==> src/rtl/bms_pkg.sv <==
// Shared types and sizing for the bank match sequencer.
package bms_pkg;

  localparam int unsigned NFIELD_DEF = 10;
  localparam int unsigned NBANK_DEF  = 3;
  localparam int unsigned BANK_IDX_W = 2;
  localparam int unsigned SETTLE_W   = 3;

  typedef enum logic [1:0] {
    IDLE = 2'd0,
    SCAN = 2'd1,
    DONE = 2'd2
  } state_e;

endpackage

==> src/rtl/field_match_unit.sv <==
// Selects one bank from the flattened bank bus and compares it field-by-field with the key.
module field_match_unit
  import bms_pkg::*;
#(
  parameter int unsigned NFIELD = NFIELD_DEF,
  parameter int unsigned NBANK  = NBANK_DEF
) (
  input  logic [NBANK*NFIELD-1:0] bank_data,
  input  logic [BANK_IDX_W-1:0]   bank_idx,
  input  logic [NFIELD-1:0]       key,
  output logic                    match_c
);

  logic [NFIELD-1:0] sel_data;
  logic [NFIELD-1:0] diff;

  // Mux by comparison so an out-of-range index never slices past the bus.
  always_comb begin
    sel_data = '0;
    for (int unsigned i = 0; i < NBANK; i++) begin
      if (bank_idx == BANK_IDX_W'(i)) begin
        sel_data = bank_data[i*NFIELD +: NFIELD];
      end
    end
    diff    = sel_data ^ key;
    match_c = ~|diff;
  end

endmodule

==> src/rtl/bank_match_sequencer.sv <==
// Walks a one-hot bank select across NBANK banks, settling on each before comparing
// against a latched key; stops at the first match and updates a guarded sticky hold bit.
module bank_match_sequencer
  import bms_pkg::*;
#(
  parameter int unsigned NFIELD = NFIELD_DEF,
  parameter int unsigned NBANK  = NBANK_DEF,
  parameter int unsigned SETTLE = 1
) (
  input  logic                    CK,
  input  logic                    RSTn,
  input  logic                    start,
  input  logic [NFIELD-1:0]       key,
  input  logic [NBANK*NFIELD-1:0] bank_data,
  input  logic                    en_a,
  input  logic                    en_b,
  input  logic                    inhibit,
  output logic [NBANK-1:0]        bank_sel,
  output logic                    busy,
  output logic                    done,
  output logic                    hit,
  output logic [BANK_IDX_W-1:0]   hit_bank,
  output logic                    hold
);

  if (NBANK == 0 || NBANK > (1 << BANK_IDX_W)) begin : g_nbank_range
    $error("bank_match_sequencer: NBANK must be 1..4");
  end
  if (SETTLE > ((1 << SETTLE_W) - 1)) begin : g_settle_range
    $error("bank_match_sequencer: SETTLE must be 0..7");
  end

  state_e                  state_q, state_d;
  logic [BANK_IDX_W-1:0]   b_q, b_d;
  logic [SETTLE_W-1:0]     c_q, c_d;
  logic [NFIELD-1:0]       key_q, key_d;
  logic                    guard_q, guard_d;
  logic [NBANK-1:0]        bank_sel_d;
  logic                    busy_d, done_d, hit_d, hold_d;
  logic [BANK_IDX_W-1:0]   hit_bank_d;
  logic                    match_c;

  field_match_unit #(
    .NFIELD (NFIELD),
    .NBANK  (NBANK)
  ) u_match (
    .bank_data (bank_data),
    .bank_idx  (b_q),
    .key       (key_q),
    .match_c   (match_c)
  );

  // Next-state and next-output logic; every output is registered from its _d value.
  always_comb begin
    state_d    = state_q;
    b_d        = b_q;
    c_d        = c_q;
    key_d      = key_q;
    guard_d    = guard_q;
    hit_d      = hit;
    hit_bank_d = hit_bank;
    hold_d     = hold;

    case (state_q)
      IDLE: begin
        if (start) begin
          key_d      = key;
          guard_d    = en_a & en_b & ~inhibit;
          hit_d      = 1'b0;
          hit_bank_d = '0;
          b_d        = '0;
          c_d        = '0;
          state_d    = SCAN;
        end
      end
      SCAN: begin
        if (c_q != SETTLE_W'(SETTLE)) begin
          c_d = c_q + SETTLE_W'(1);
        end else if (match_c) begin
          hit_d      = 1'b1;
          hit_bank_d = b_q;
          state_d    = DONE;
        end else if (b_q == BANK_IDX_W'(NBANK - 1)) begin
          hit_d      = 1'b0;
          hit_bank_d = '0;
          state_d    = DONE;
        end else begin
          b_d = b_q + BANK_IDX_W'(1);
          c_d = '0;
        end
      end
      DONE: begin
        if (guard_q) begin
          hold_d = hit;
        end
        state_d = IDLE;
      end
      default: state_d = IDLE;
    endcase

    // Derived from the next state so select, busy and done align with it.
    bank_sel_d = (state_d == SCAN) ? (NBANK'(1) << b_d) : '0;
    busy_d     = (state_d != IDLE);
    done_d     = (state_d == DONE);
  end

  always_ff @(posedge CK or negedge RSTn) begin
    if (!RSTn) begin
      state_q  <= IDLE;
      b_q      <= '0;
      c_q      <= '0;
      key_q    <= '0;
      guard_q  <= 1'b0;
      bank_sel <= '0;
      busy     <= 1'b0;
      done     <= 1'b0;
      hit      <= 1'b0;
      hit_bank <= '0;
      hold     <= 1'b0;
    end else begin
      state_q  <= state_d;
      b_q      <= b_d;
      c_q      <= c_d;
      key_q    <= key_d;
      guard_q  <= guard_d;
      bank_sel <= bank_sel_d;
      busy     <= busy_d;
      done     <= done_d;
      hit      <= hit_d;
      hit_bank <= hit_bank_d;
      hold     <= hold_d;
    end
  end

endmodule

==> config.mk <==
export PLATFORM = asap7
export DESIGN_NAME = bank_match_sequencer
export DESIGN_NICKNAME = d
export VERILOG_FILES = /design/src/rtl/bms_pkg.sv /design/src/rtl/field_match_unit.sv /design/src/rtl/bank_match_sequencer.sv
export SDC_FILE = /design/constraint.sdc
export NUM_CORES = 1
export LEC_CHECK = 0
export BUFFER_PORTS_ARGS = -buffer_cell BUFx2_ASAP7_75t_R
export CAP_MARGIN = 10
export CORE_ASPECT_RATIO = 0.9
export CORE_UTILIZATION = 48
export CORNER = TC
export CTS_CLUSTER_SIZE = 10
export DETAILED_ROUTE_END_ITERATION = 8
export PLACE_DENSITY = 0.78
export SLEW_MARGIN = 30
export SYNTH_ARGS = -nofsm -noshare
export SYNTH_HDL_FRONTEND = slang
export SYNTH_HIERARCHICAL = 1
export SYNTH_MINIMUM_KEEP_SIZE = 0
export SYNTH_SLANG_ARGS = --single-unit
==> constraint.sdc <==
# times in ps, capacitances in fF
create_clock -name CK -period 400 [get_ports CK]
set_clock_uncertainty 20 [all_clocks]
set_input_delay 40 -clock CK [delete_from_list [all_inputs] [get_ports CK]]
set_output_delay 40 -clock CK [all_outputs]
set_load 2 [all_outputs]
==> report_table.html, run 1 <==
<table>
<tr><th>Metric</th><th>Value</th></tr>
<tr><th colspan="2">Run status</th></tr>
<tr><td>Run status</td><td>complete, no violations</td></tr>
<tr><th colspan="2">Clock network</th></tr>
<tr><td>CTS tree</td><td>built</td></tr>
<tr><td>Cell at the root of the clock tree</td><td>BUFx2</td></tr>
<tr><td>Total number of clock tree sinks</td><td>26</td></tr>
<tr><td>Max Buffers Root-to-Sink</td><td>2</td></tr>
<tr><td>Number of buffers added by the clock tree synthesis step</td><td>3</td></tr>
<tr><td>H-tree levels</td><td>1</td></tr>
<tr><td>Post-CTS setup buffer count</td><td>0</td></tr>
<tr><td>Clk slew on worst S/H paths</td><td>50 ps</td></tr>
<tr><td>Insertion delay to the later sink of the worst-skew pair</td><td>~54 ps</td></tr>
<tr><th colspan="2">Setup path</th></tr>
<tr><td>Data arrival time of the critical path</td><td>roughly 410 ps</td></tr>
<tr><td>Destination of the critical timing path</td><td>bank_sel[1]$_DFF_PN0_</td></tr>
<tr><td>Number of cells on the worst reg-to-reg path</td><td>11</td></tr>
<tr><td>Crit Path Max Fanout</td><td>10</td></tr>
<tr><td>Reg-to-reg startpoint</td><td>b_q[1]$_DFF_PN0_</td></tr>
<tr><td>Type of the worst setup path</td><td>reg2reg</td></tr>
<tr><td>Launching instance or port of the critical path</td><td>b_q[1]$_DFF_PN0_</td></tr>
<tr><td>Worst endpoint required time</td><td>419 ps</td></tr>
<tr><td>Category of the worst setup path capture point</td><td>register</td></tr>
<tr><td>Slack of the worst reg-to-reg path</td><td>about 5.8 ps</td></tr>
<tr><td>CP Launch Type</td><td>register</td></tr>
<tr><td>Crit Reg-Reg Endpoint</td><td>bank_sel[1]$_DFF_PN0_</td></tr>
<tr><th colspan="2">STA</th></tr>
<tr><td>Post-route worst hold slack</td><td>5.18 ps</td></tr>
<tr><td>Minimum setup slack in the final design</td><td>roughly 5.8 ps</td></tr>
<tr><td>Max-slew violation count</td><td>0</td></tr>
<tr><td>Number of failing setup endpoints in the final timing report</td><td>0</td></tr>
<tr><td>RSZ-0062 raised after global routing</td><td>true</td></tr>
<tr><td>Share of the clock period used by the worst path after layout</td><td>just under 100%</td></tr>
<tr><td>Rel. slew slack</td><td>59.5%</td></tr>
<tr><td>Actual slew at the worst max-slew pin</td><td>129 ps</td></tr>
<tr><td>Final hold violations</td><td>0</td></tr>
<tr><td>Fmax</td><td>2.54 GHz</td></tr>
<tr><td>Fin crit period</td><td>slightly below 400 ps</td></tr>
<tr><th colspan="2">Yosys</th></tr>
<tr><td>Library cells used by synthesis</td><td>31</td></tr>
<tr><td>Number of synthesized register bits</td><td>26</td></tr>
<tr><td>Adder-cell share of the synthesized area</td><td>0%</td></tr>
<tr><td>Post-synthesis compound-gate area fraction</td><td>20.2%</td></tr>
<tr><td>Syn Std Cell Area</td><td>24.5 um^2</td></tr>
<tr><td>Xor and xnor area share after synthesis</td><td>approximately 6.9%</td></tr>
<tr><td>Area fraction in and, or, nand and nor cells after synthesis</td><td>a little under a quarter</td></tr>
<tr><td>Sequential fraction of the synthesis area</td><td>between 40% and 50%</td></tr>
<tr><td>Proportion of synthesized flip-flops having asynchronous set or reset</td><td>100%</td></tr>
<tr><td>Main combinational cell family by area after synthesis</td><td>simple AND/OR/NAND/NOR gates</td></tr>
<tr><td>Cell count after synthesis</td><td>around 180</td></tr>
<tr><td>Count of yosys warnings during synthesis</td><td>33</td></tr>
<tr><td>Dominant synthesized flop cell</td><td>DFFASRHQNx1</td></tr>
<tr><td>Avg Cell Area, Syn</td><td>0.133 um^2</td></tr>
<tr><th colspan="2">Power and ir drop</th></tr>
<tr><td>Static power due to leakage</td><td>between 0.02 and 0.025 uW</td></tr>
<tr><td>Total power per unit cell area</td><td>~13,000 nW/um^2</td></tr>
<tr><td>Maximum resistive drop on vdd</td><td>between 0.002 and 0.003 V</td></tr>
<tr><th colspan="2">Drt</th></tr>
<tr><td>Antenna-violating nets left</td><td>0</td></tr>
<tr><td>Number of vias per cell</td><td>around 6</td></tr>
<tr><td>Number of iterations in the first detailed-routing pass</td><td>2</td></tr>
<tr><td>Detailed-routing wirelength on M2</td><td>159 um</td></tr>
<tr><td>Routed WL</td><td>just under 500 um</td></tr>
<tr><td>M4 WL post-DR</td><td>47 um</td></tr>
<tr><td>Count of routing violations after the opening detailed-route iteration</td><td>53</td></tr>
<tr><td>M3 Wirelength</td><td>around 240 um</td></tr>
<tr><td>Vias after detailed routing</td><td>1,975</td></tr>
<tr><td>DRC Markers</td><td>0</td></tr>
<tr><td>DR WL/cell</td><td>approximately 1.5 um</td></tr>
<tr><th colspan="2">Final layout</th></tr>
<tr><td>Share of layout cells above drive strength 1</td><td>between 40% and 50%</td></tr>
<tr><td>Layout Nets</td><td>around 330</td></tr>
<tr><td>Area overhead of the layout relative to synthesis</td><td>31.5%</td></tr>
<tr><td>Antenna diode count</td><td>0</td></tr>
<tr><td>Post-route cell area</td><td>roughly 32 um^2</td></tr>
<tr><th colspan="2">GRT</th></tr>
<tr><td>Number of global-route vias before repair</td><td>a little under 2,000</td></tr>
<tr><td>Pin count of the biggest net entering global routing</td><td>27</td></tr>
<tr><td>Wire length of the first global-routing pass</td><td>824 um</td></tr>
<tr><td>Overall global routing resource usage</td><td>~7.7%</td></tr>
<tr><td>Aggregate global routing overflow</td><td>0</td></tr>
<tr><th colspan="2">Die</th></tr>
<tr><td>Initial standard-cell utilization of the core</td><td>between 50% and 60%</td></tr>
<tr><td>Floorplan Core Area</td><td>48.3 um^2</td></tr>
<tr><td>Die width</td><td>about 9.5 um</td></tr>
<tr><td>FP Rows</td><td>24</td></tr>
<tr><td>Area enclosed by the die boundary</td><td>83.5 um^2</td></tr>
<tr><td>Die extent in y</td><td>around 8.8 um</td></tr>
<tr><td>I/O pin total</td><td>55</td></tr>
<tr><th colspan="2">Placed design</th></tr>
<tr><td>Global placer's final weighted congestion</td><td>between 0.5 and 0.6</td></tr>
<tr><td>Placed cell areas</td><td>slightly above 30 um^2</td></tr>
<tr><td>Placement-stage worst setup slack</td><td>8.70 ps</td></tr>
<tr><td>Half-perimeter wire length after detailed placement</td><td>384 um</td></tr>
<tr><td>Number of I/O port buffers</td><td>54</td></tr>
<tr><th colspan="2">Job</th></tr>
<tr><td>Reported max-cap violation count</td><td>0</td></tr>
<tr><th colspan="2">Worst hold path</th></tr>
<tr><td>Worst hold path type</td><td>in2async</td></tr>
</table>
-- power breakdown --
part / switching [uW] / total [uW] / internal [uW] / leakage, uW
logic: 123 / 263 / 140 / 0.0192
registers: 14.6 / 120 / 106 / 0.00428
clock network: 24.4 / 33.3 / 8.92 / 0.000281
-- per-layer routing --
layer	vias to the layer above	part of all wire, %	track usage, %
M3	135	49	15.6
M1	772	-	-
M5	0	9.1	4.87
M6	0	0	0
M2	1023	32	14.8
M7	-	0	0
M4	45	9.5	2.25
-- cells in the final DEF (no fill, tap or decap), types with 2 or more instances in the layout --
| cell | count |
|---|---|
| AND3x1 | 9 |
| OR3x1 | 3 |
| XNOR2x1 | 6 |
| XNOR2x2 | 4 |
| AND2x2 | 17 |
| TIEHIx1 | 26 |
| AOI21x1 | 2 |
| INVx1 | 28 |
| AND4x1 | 7 |
| NAND2x1 | 4 |
| INVx3 | 2 |
| AND2x4 | 4 |
| NOR2x1 | 4 |
| AO22x1 | 2 |
| AO22x2 | 5 |
| OR2x2 | 3 |
| INVx2 | 3 |
| AND4x2 | 4 |
| BUFx3 | 4 |
| DFFASRHQNx1 | 26 |
| AO21x1 | 31 |
| BUFx2 | 71 |
| AO21x2 | 2 |
| OR4x1 | 2 |
| OA21x2 | 5 |
-- layout make-up --
type | count | area (um^2)
Sequential cell | 26 | 9.86
Tap cell | 48 | 1.40
Clock inverter | 1 | 0.0729
Tie cell | 26 | 1.14
Clock buffer | 3 | 0.219
Timing Repair Buffer | 73 | 5.45
Multi-Input combinational cell | 119 | 12.4
Inverter | 33 | 1.57
Fill cell | 269 | 16.1
-- sequential cells by signal (all words and copies together), names as in the netlist --
register,count
c_q,3
key_q,10
guard_q,1
state_q,1
b_q,2
hold,1
bank_sel,3
done,1
busy,1
hit,1
hit_bank,2
-- how the worst min path moves through the flow --
stage / start / endpoint / depth (start not counted)
3_3_place_gp: RSTn / done$_DFF_PN0_ / 1
2_1_floorplan: RSTn / b_q[0]$_DFF_PN0_ / 0
4_1_cts: start / busy$_DFF_PN0_ / 4
5_1_grt: RSTn / guard_q$_DFFE_PN0P_ / 3
3_5_place_dp: RSTn / guard_q$_DFFE_PN0P_ / 1
6_report: RSTn / guard_q$_DFFE_PN0P_ / 3
-- timing repair --
action / 4_1_cts / 5_1_grt
hold endpoints to repair: 37 / 0
hold buffers: 14 / 0
gates resized for setup: 0 / 1
setup endpoints to repair: 0 / 4
-- critical path: stages (launching register included) --
cell,delay (ps)
DFFASRHQNx1,71
INVx2,17
BUFx6f,25
AND2x4,19
AO21x1,21
AO21x1,22
XNOR2x2,29
AND4x1,29
AND4x2,43
OR4x1,30
AO21x1,22
AND4x2,33
-- synth_stat cells, types with 2 or more instances --
| library cell | number | area, um^2 |
|---|---|---|
| AO21x1 | 31 | 2.71 |
| OR4x1 | 2 | 0.204 |
| XNOR2x2 | 4 | 0.642 |
| INVx2 | 2 | 0.117 |
| NAND2x1 | 4 | 0.350 |
| OR3x1 | 3 | 0.262 |
| AO22x1 | 6 | 0.787 |
| DFFASRHQNx1 | 26 | 9.86 |
| AND2x4 | 3 | 0.437 |
| NOR2x1 | 4 | 0.350 |
| OR2x2 | 3 | 0.262 |
| AND3x1 | 9 | 0.787 |
| AO21x2 | 2 | 0.204 |
| AND2x2 | 18 | 1.57 |
| AND4x1 | 7 | 0.714 |
| INVx1 | 29 | 1.27 |
| AND4x2 | 4 | 0.467 |
| AOI21x1 | 2 | 0.233 |
| BUFx6f | 4 | 0.583 |
| OA21x2 | 5 | 0.510 |
| XNOR2x1 | 6 | 1.05 |
-- per-stage QoR --
step / instances / total power, uW / setup TNS [ps] / util, %
floorplan: 209 / 345 / -6.12 / -
global placement: 311 / 382 / 0 / 63.8
detailed placement: 311 / 384 / 0 / 63.8
CTS: 329 / 418 / 0 / 66.5
global route: 329 / 433 / -13.6 / 66.6
finish: 329 / 417 / 0 / 66.6
-- cell families (layout without fill, tap and decap cells) --
kind of cell           after synthesis  in the layout
AO/OA/AOI/OAI                       50             50
XOR/XNOR                            10             10
buffers and inverters               38            110
flip-flops                          26             26
other                                1             26
AND/OR/NAND/NOR                     59             59
(Power assumes the default switching activity.)
==> run 2: changes to the inputs <==
--- a/config.mk
+++ b/config.mk
@@ -6,7 +6,6 @@
 export NUM_CORES = 1
 export LEC_CHECK = 0
 export BUFFER_PORTS_ARGS = -buffer_cell BUFx2_ASAP7_75t_R
-export CAP_MARGIN = 10
 export CORE_ASPECT_RATIO = 0.9
 export CORE_UTILIZATION = 48
 export CORNER = TC
==> constraint.sdc (replaced) <==
# times in ps, capacitances in fF
create_clock -name CK -period 325 [get_ports CK]
set_clock_uncertainty 20 [all_clocks]
set_input_delay 32.5 -clock CK [delete_from_list [all_inputs] [get_ports CK]]
set_output_delay 32.5 -clock CK [all_outputs]
set_load 2 [all_outputs]
==> report_table.html, run 2 (same netlist as run 1, synthesis figures left out) <==
<table>
<tr><th>Metric</th><th>Value</th></tr>
<tr><th colspan="2">Run status</th></tr>
<tr><td>Run status</td><td>finished with violations</td></tr>
<tr><td>Failing checks</td><td>setup timing</td></tr>
<tr><th colspan="2">Worst hold path</th></tr>
<tr><td>Worst hold path type</td><td>in2async</td></tr>
<tr><th colspan="2">Final layout</th></tr>
<tr><td>Register name with the most flops</td><td>key_q</td></tr>
<tr><td>Registers with the most flip-flops</td><td>key_q x10, bank_sel x3, c_q x3</td></tr>
<tr><td>Area overhead of the layout relative to synthesis</td><td>34.4%</td></tr>
<tr><td>Total of fill cells in the finished design</td><td>281 (+4.5%)</td></tr>
<tr><td>Number of flip-flops in the largest register</td><td>10 (unchanged)</td></tr>
<tr><td>Share of layout cells above drive strength 1</td><td>46.3% (+1.1 points)</td></tr>
<tr><td>Most used cells in the layout excluding fill and tap cells</td><td>BUFx2, AO21x1, INVx1, DFFASRHQNx1, TIEHIx1</td></tr>
<tr><td>Layout Nets</td><td>334 (+1.8%)</td></tr>
<tr><td>Final cell utilization of the core</td><td>68.1% (+1.5 points)</td></tr>
<tr><td>Antenna diode count</td><td>0 (unchanged)</td></tr>
<tr><td>Most common cell after layout, fill and taps aside</td><td>BUFx2</td></tr>
<tr><td>Post-route cell area</td><td>32.9 um^2 (+2.2%)</td></tr>
<tr><th colspan="2">Drt</th></tr>
<tr><td>Routed WL</td><td>495 um (-0.20%)</td></tr>
<tr><td>Number of vias per cell</td><td>5.90 (-1.8%)</td></tr>
<tr><td>Number of iterations in the first detailed-routing pass</td><td>4 (+2)</td></tr>
<tr><td>DRC Markers</td><td>0 (unchanged)</td></tr>
<tr><td>Count of routing violations after the opening detailed-route iteration</td><td>44 (-17%)</td></tr>
<tr><td>DR WL/cell</td><td>1.48 um (-2.0%)</td></tr>
<tr><td>Antenna-violating nets left</td><td>0 (unchanged)</td></tr>
<tr><td>Vias after detailed routing</td><td>1,975 (unchanged)</td></tr>
<tr><th colspan="2">Power and ir drop</th></tr>
<tr><td>Total power per unit cell area</td><td>16,000 nW/um^2 (+23%)</td></tr>
<tr><td>Maximum resistive drop on vdd</td><td>0.00392 V (+37%)</td></tr>
<tr><td>Static power due to leakage</td><td>0.0249 uW (+5.0%)</td></tr>
<tr><th colspan="2">GRT</th></tr>
<tr><td>Number of global-route vias before repair</td><td>2,002 (+1.3%)</td></tr>
<tr><td>Wire length of the first global-routing pass</td><td>819 um (-0.61%)</td></tr>
<tr><td>Overall global routing resource usage</td><td>7.51% (-0.15 points)</td></tr>
<tr><td>Pin count of the biggest net entering global routing</td><td>27 (unchanged)</td></tr>
<tr><td>Aggregate global routing overflow</td><td>0 (unchanged)</td></tr>
<tr><th colspan="2">STA</th></tr>
<tr><td>Final hold violations</td><td>0 (unchanged)</td></tr>
<tr><td>Minimum setup slack in the final design</td><td>-69.4 ps (-75.2 ps)</td></tr>
<tr><td>Fmax</td><td>2.54 GHz (about the same)</td></tr>
<tr><td>RSZ-0062 raised after global routing</td><td>true</td></tr>
<tr><td>Number of failing setup endpoints in the final timing report</td><td>11 (+11)</td></tr>
<tr><td>Rel. slew slack</td><td>63.1% (+3.6 points)</td></tr>
<tr><td>Share of the clock period used by the worst path after layout</td><td>121% (+23 points)</td></tr>
<tr><td>Fin crit period</td><td>394 ps (+0.202 ps)</td></tr>
<tr><td>Max-slew violation count</td><td>0 (unchanged)</td></tr>
<tr><td>Setup TNS Final</td><td>-570 ps (-570 ps)</td></tr>
<tr><td>Actual slew at the worst max-slew pin</td><td>118 ps (-11.4 ps)</td></tr>
<tr><th colspan="2">Placed design</th></tr>
<tr><td>Half-perimeter wire length after detailed placement</td><td>398 um (+3.8%)</td></tr>
<tr><td>Placed cell areas</td><td>31.3 um^2 (+1.7%)</td></tr>
<tr><td>Global placer's final weighted congestion</td><td>0.500 (-1.3%)</td></tr>
<tr><td>Placement-stage worst setup slack</td><td>-66.4 ps (-75.1 ps)</td></tr>
<tr><td>Number of I/O port buffers</td><td>54 (unchanged)</td></tr>
<tr><th colspan="2">Clock network</th></tr>
<tr><td>H-tree levels</td><td>1 (unchanged)</td></tr>
<tr><td>Total number of clock tree sinks</td><td>26 (unchanged)</td></tr>
<tr><td>Number of buffers added by the clock tree synthesis step</td><td>3 (unchanged)</td></tr>
<tr><td>Insertion delay to the later sink of the worst-skew pair</td><td>52 ps (-2 ps)</td></tr>
<tr><td>Max Buffers Root-to-Sink</td><td>2 (unchanged)</td></tr>
<tr><td>Post-CTS setup buffer count</td><td>0 (unchanged)</td></tr>
<tr><td>Clk slew on worst S/H paths</td><td>46 ps (-4 ps)</td></tr>
<tr><td>Cell at the root of the clock tree</td><td>BUFx2</td></tr>
<tr><td>CTS tree</td><td>built</td></tr>
<tr><th colspan="2">Job</th></tr>
<tr><td>Reported max-cap violation count</td><td>0 (unchanged)</td></tr>
<tr><th colspan="2">Die</th></tr>
<tr><td>Die extent in y</td><td>8.77 um (unchanged)</td></tr>
<tr><td>Area enclosed by the die boundary</td><td>83.5 um^2 (unchanged)</td></tr>
<tr><td>Initial standard-cell utilization of the core</td><td>50.6% (unchanged)</td></tr>
<tr><td>Floorplan Core Area</td><td>48.3 um^2 (unchanged)</td></tr>
<tr><td>I/O pin total</td><td>55 (unchanged)</td></tr>
<tr><td>FP Rows</td><td>24 (unchanged)</td></tr>
<tr><td>Die width</td><td>9.52 um (unchanged)</td></tr>
<tr><th colspan="2">Setup path</th></tr>
<tr><td>Type of the worst setup path</td><td>reg2reg</td></tr>
<tr><td>Crit Path Max Fanout</td><td>4 (-6)</td></tr>
<tr><td>Cell class contributing the biggest share of worst-path delay</td><td>simple AND/OR/NAND/NOR gates</td></tr>
<tr><td>Data arrival time of the critical path</td><td>413 ps (about the same)</td></tr>
<tr><td>Number of cells on the worst reg-to-reg path</td><td>11 (unchanged)</td></tr>
<tr><td>Slack of the worst reg-to-reg path</td><td>-69 ps (-75 ps)</td></tr>
<tr><td>Launching instance or port of the critical path</td><td>b_q[1]$_DFF_PN0_</td></tr>
<tr><td>Crit Reg-Reg Endpoint</td><td>bank_sel[1]$_DFF_PN0_</td></tr>
<tr><td>Worst endpoint required time</td><td>344 ps (-75 ps)</td></tr>
<tr><td>Destination of the critical timing path</td><td>bank_sel[1]$_DFF_PN0_</td></tr>
<tr><td>Largest incremental delay on the critical path</td><td>71 ps (about the same)</td></tr>
<tr><td>Reg-to-reg startpoint</td><td>b_q[1]$_DFF_PN0_</td></tr>
<tr><td>CP Launch Type</td><td>register</td></tr>
<tr><td>Critical Path Most Common Cell</td><td>AO21x1</td></tr>
<tr><td>CP cell instances</td><td>INVx2 -&gt; BUFx6f -&gt; AND2x4 -&gt; AO21x1 -&gt; AO21x1 -&gt; XNOR2x2 -&gt; AND4x1 -&gt; AND4x2 -&gt; OR4x1 -&gt; AO21x1 -&gt; AND4x2</td></tr>
<tr><td>Critical Path Stages</td><td>11 (unchanged)</td></tr>
<tr><td>Cell with the largest stage delay on the worst path</td><td>DFFASRHQNx1</td></tr>
<tr><td>Category of the worst setup path capture point</td><td>register</td></tr>
<tr><td>CP Buf/Inv Count</td><td>2 (unchanged)</td></tr>
</table>
-- run 2: worst min-delay path: cells and delay by family --
| family | cells | cell delay [ps] |
|---|---|---|
| buffers and inverters | 3 | 83 |
-- run 2: metrics by stage --
stage                     hold WS [ps]  cells  power, uW
after CTS                         1.17    335        522
final                             1.28    335        524
after detailed placement          34.6    317        479
after global placement            35.0    317        476
after global routing             0.271    335        543
after floorplan                  -8.66    209        425
-- run 2: repair_timing --
item                                    in CTS  in global routing
pin swaps                                    5                  2
resized for setup                            2                  2
hold buffers                                14                  0
endpoints found under the setup margin      11                 11
endpoints found under the hold margin       37                  0
-- run 2: report_power, final --
group | internal [uW] | total (uW) | switching [uW]
Clock | 11.0 | 40.2 | 29.2
Sequential | 130 | 148 | 17.6
Combinational | 180 | 336 | 156
-- run 2: metal layers --
metal | vias to the layer above | wire [um] | track usage (%)
M5 | 0 | 37 | 3.85
M7 | - | 0 | 0
M3 | 119 | 246 | 15.4
M4 | 43 | 45 | 2.05
M2 | 1026 | 166 | 15.3
M1 | 787 | - | -
M6 | 0 | 0 | 0
-- run 2: how the worst min path moves through the flow --
stage	from	to	slack, ps	depth (start not counted)
floorplan	RSTn	b_q[0]$_DFF_PN0_	-9	0
global placement	RSTn	busy$_DFF_PN0_	35	1
detailed placement	RSTn	guard_q$_DFFE_PN0P_	35	1
CTS	en_b	guard_q$_DFFE_PN0P_	1	4
global route	en_b	guard_q$_DFFE_PN0P_	0.3	4
finish	RSTn	guard_q$_DFFE_PN0P_	1	3
-- run 2: layout make-up --
class                           count  area, um^2  area share, %
Multi-Input combinational cell    119        12.6           38.2
Timing Repair Buffer               79        6.04           18.4
Tap cell                           48        1.40           4.26
Clock buffer                        3       0.219          0.665
Inverter                           33        1.57           4.79
Sequential cell                    26        9.86           30.0
Tie cell                           26        1.14           3.46
Clock inverter                      1      0.0729          0.222
==> run 3: changes to the inputs <==
--- a/config.mk
+++ b/config.mk
@@ -12,6 +12,7 @@
 export CTS_CLUSTER_SIZE = 10
 export DETAILED_ROUTE_END_ITERATION = 8
 export PLACE_DENSITY = 0.78
+export REMOVE_ABC_BUFFERS = 1
 export SLEW_MARGIN = 30
 export SYNTH_ARGS = -nofsm -noshare
 export SYNTH_HDL_FRONTEND = slang
==> report_table.html, run 3 (same netlist as run 1, synthesis figures left out) <==
<table>
<tr><th>Metric</th><th>Value</th></tr>
<tr><th colspan="2">Final layout</th></tr>
<tr><td>Register name with the most flops</td><td>key_q</td></tr>
<tr><td>Final cell utilization of the core</td><td>68.4% (+0.39 points)</td></tr>
<tr><td>Layout Nets</td><td>337 (+0.90%)</td></tr>
<tr><td>Share of layout cells above drive strength 1</td><td>47.6% (+1.2 points)</td></tr>
<tr><td>Antenna diode count</td><td>0 (unchanged)</td></tr>
<tr><td>Area overhead of the layout relative to synthesis</td><td>35.2%</td></tr>
<tr><td>Number of flip-flops in the largest register</td><td>10 (unchanged)</td></tr>
<tr><td>Most common cell after layout, fill and taps aside</td><td>BUFx2</td></tr>
<tr><td>Most used cells in the layout excluding fill and tap cells</td><td>BUFx2, AO21x1, INVx1, DFFASRHQNx1, TIEHIx1</td></tr>
<tr><td>Post-route cell area</td><td>33.1 um^2 (+0.58%)</td></tr>
<tr><td>Registers with the most flip-flops</td><td>key_q x10, bank_sel x3, c_q x3</td></tr>
<tr><th colspan="2">Clock network</th></tr>
<tr><td>CTS tree</td><td>built</td></tr>
<tr><td>Cell at the root of the clock tree</td><td>BUFx2</td></tr>
<tr><td>H-tree levels</td><td>1 (unchanged)</td></tr>
<tr><td>Clk slew on worst S/H paths</td><td>46 ps (about the same)</td></tr>
<tr><td>Insertion delay to the later sink of the worst-skew pair</td><td>52 ps (about the same)</td></tr>
<tr><td>Total number of clock tree sinks</td><td>26 (unchanged)</td></tr>
<tr><td>Max Buffers Root-to-Sink</td><td>2 (unchanged)</td></tr>
<tr><td>Number of buffers added by the clock tree synthesis step</td><td>3 (unchanged)</td></tr>
<tr><th colspan="2">Run status</th></tr>
<tr><td>Failing checks</td><td>setup timing</td></tr>
<tr><td>Run status</td><td>finished with violations</td></tr>
<tr><th colspan="2">GRT</th></tr>
<tr><td>Pin count of the biggest net entering global routing</td><td>27 (unchanged)</td></tr>
<tr><td>Overall global routing resource usage</td><td>7.55% (+0.045 points)</td></tr>
<tr><td>Fraction of M4 tracks used by global routing</td><td>1.80% (-0.25 points)</td></tr>
<tr><td>Number of global-route vias before repair</td><td>1,977 (-1.2%)</td></tr>
<tr><td>Most Used Layer, Global Route</td><td>M2</td></tr>
<tr><td>M3 Use GR</td><td>14.4% (-1.1 points)</td></tr>
<tr><td>Aggregate global routing overflow</td><td>0 (unchanged)</td></tr>
<tr><td>M2 Resource Use GR</td><td>16.3% (+1.1 points)</td></tr>
<tr><td>Wire length of the first global-routing pass</td><td>823 um (+0.49%)</td></tr>
<tr><th colspan="2">Power and ir drop</th></tr>
<tr><td>Total power per unit cell area</td><td>15,900 nW/um^2 (-0.15%)</td></tr>
<tr><td>Maximum resistive drop on vdd</td><td>0.00365 V (-6.8%)</td></tr>
<tr><td>Total power</td><td>526 uW (+0.42%)</td></tr>
<tr><td>Static power due to leakage</td><td>0.0252 uW (+1.1%)</td></tr>
<tr><th colspan="2">Worst hold path</th></tr>
<tr><td>Worst hold stages</td><td>4</td></tr>
<tr><td>Worst hold path type</td><td>in2reg</td></tr>
<tr><th colspan="2">Drt</th></tr>
<tr><td>Number of vias per cell</td><td>5.83 (-1.1%)</td></tr>
<tr><td>Count of routing violations after the opening detailed-route iteration</td><td>21 (-52%)</td></tr>
<tr><td>Antenna-violating nets left</td><td>0 (unchanged)</td></tr>
<tr><td>DR WL/cell</td><td>1.42 um (-3.7%)</td></tr>
<tr><td>DRC Markers</td><td>0 (unchanged)</td></tr>
<tr><td>Routed WL</td><td>481 um (-2.8%)</td></tr>
<tr><td>Number of iterations in the first detailed-routing pass</td><td>2 (-2)</td></tr>
<tr><td>Vias after detailed routing</td><td>1,970 (-0.25%)</td></tr>
<tr><th colspan="2">Die</th></tr>
<tr><td>Die extent in y</td><td>8.77 um (unchanged)</td></tr>
<tr><td>Die width</td><td>9.52 um (unchanged)</td></tr>
<tr><td>Floorplan Core Area</td><td>48.3 um^2 (unchanged)</td></tr>
<tr><td>I/O pin total</td><td>55 (unchanged)</td></tr>
<tr><td>Area enclosed by the die boundary</td><td>83.5 um^2 (unchanged)</td></tr>
<tr><td>Initial standard-cell utilization of the core</td><td>50.6% (unchanged)</td></tr>
<tr><td>FP Rows</td><td>24 (unchanged)</td></tr>
<tr><th colspan="2">STA</th></tr>
<tr><td>Post-route worst hold slack</td><td>5.18 ps (+3.90 ps)</td></tr>
<tr><td>Share of the clock period used by the worst path after layout</td><td>120% (-0.97 points)</td></tr>
<tr><td>Fmax</td><td>2.56 GHz (+0.81%)</td></tr>
<tr><td>Fin crit period</td><td>391 ps (-3.16 ps)</td></tr>
<tr><td>Rel. slew slack</td><td>64.0% (+0.91 points)</td></tr>
<tr><td>Minimum setup slack in the final design</td><td>-66.2 ps (+3.16 ps)</td></tr>
<tr><td>Final hold violations</td><td>0 (unchanged)</td></tr>
<tr><td>Max-slew violation count</td><td>0 (unchanged)</td></tr>
<tr><td>Actual slew at the worst max-slew pin</td><td>115 ps (-2.92 ps)</td></tr>
<tr><td>RSZ-0062 raised after global routing</td><td>true</td></tr>
<tr><td>Setup TNS Final</td><td>-543 ps (+26.6 ps)</td></tr>
<tr><td>Number of failing setup endpoints in the final timing report</td><td>11 (unchanged)</td></tr>
<tr><th colspan="2">Setup path</th></tr>
<tr><td>Category of the worst setup path capture point</td><td>register</td></tr>
<tr><td>Crit Path Max Fanout</td><td>5 (+1)</td></tr>
<tr><td>Worst endpoint required time</td><td>341 ps (-2 ps)</td></tr>
<tr><td>Number of cells on the worst reg-to-reg path</td><td>11 (unchanged)</td></tr>
<tr><td>Data arrival time of the critical path</td><td>408 ps (-5 ps)</td></tr>
<tr><td>CP Launch Type</td><td>register</td></tr>
<tr><td>Type of the worst setup path</td><td>reg2reg</td></tr>
<tr><th colspan="2">Placed design</th></tr>
<tr><td>Placed cell areas</td><td>31.2 um^2 (-0.56%)</td></tr>
<tr><td>Half-perimeter wire length after detailed placement</td><td>388 um (-2.6%)</td></tr>
<tr><td>Number of I/O port buffers</td><td>54 (unchanged)</td></tr>
<tr><td>Global placer's final weighted congestion</td><td>0.501 (+0.18%)</td></tr>
<tr><th colspan="2">Job</th></tr>
<tr><td>Reported max-cap violation count</td><td>0 (unchanged)</td></tr>
</table>
==> run 3: repair_timing <==
action / CTS / global route
pin swaps: 11 / 2
hold buffers: 15 / 2
endpoints found under the hold margin: 37 / 2
setup endpoints to repair: 11 / 11
resized for setup: 5 / 4
setup buffers: 1 / 1
==> run 3: through the flow <==
step	std cells	worst slack, ps
3_3_place_gp	315	-64.8
5_1_grt	338	-74.0
6_report	338	-66.2
3_5_place_dp	315	-69.1
2_1_floorplan	204	-92.3
4_1_cts	335	-68.3
==> run 3: critical path, stage by stage (launching register included) <==
cell and delay [ps]:
DFFASRHQNx1 71, INVx2 20, BUFx6f 24, AND2x4 19, AO21x1 21, AO21x1 21, XNOR2x2 28, AND4x1 27
AND4x2 41, OR4x1 30, AO21x1 22, AND4x2 31
==> run 3: path summary, 6_finish.rpt <==
check	startpoint	endpoint	slack, ps
worst max-delay path	b_q[1]$_DFF_PN0_	bank_sel[1]$_DFF_PN0_	-66
worst min-delay path	key[1]	key_q[1]$_DFFE_PN0P_	5
worst max register to register	b_q[1]$_DFF_PN0_	bank_sel[1]$_DFF_PN0_	-66
worst min register to register	hold$_DFFE_PN0P_	hold$_DFFE_PN0P_	49
max in group asynchronous	RSTn	key_q[6]$_DFFE_PN0P_	237
min in group asynchronous	RSTn	hold$_DFFE_PN0P_	16
==> run 3: power by group <==
group	internal, uW	switching, uW
Clock	11.0	29.3
Sequential	130	17.2
Combinational	184	155
Total	325	202
==> run 3: layer usage <==
metal | vias to the layer above | routed length, um | share of wire (%)
M7 | - | 0 | 0
M6 | 0 | 0 | 0
M5 | 0 | 40 | 8.3
M4 | 43 | 43 | 8.9
M3 | 123 | 224 | 47
M2 | 1014 | 173 | 36
M1 | 790 | - | -
==> run 3: layout make-up <==
type / instances / area, um^2
Timing Repair Buffer: 82 / 6.31
Clock inverter: 1 / 0.0729
Multi-Input combinational cell: 119 / 12.5
Fill cell: 266 / 15.2
Inverter: 33 / 1.60
Clock buffer: 3 / 0.219
Tie cell: 26 / 1.14
Sequential cell: 26 / 9.86
Tap cell: 48 / 1.40
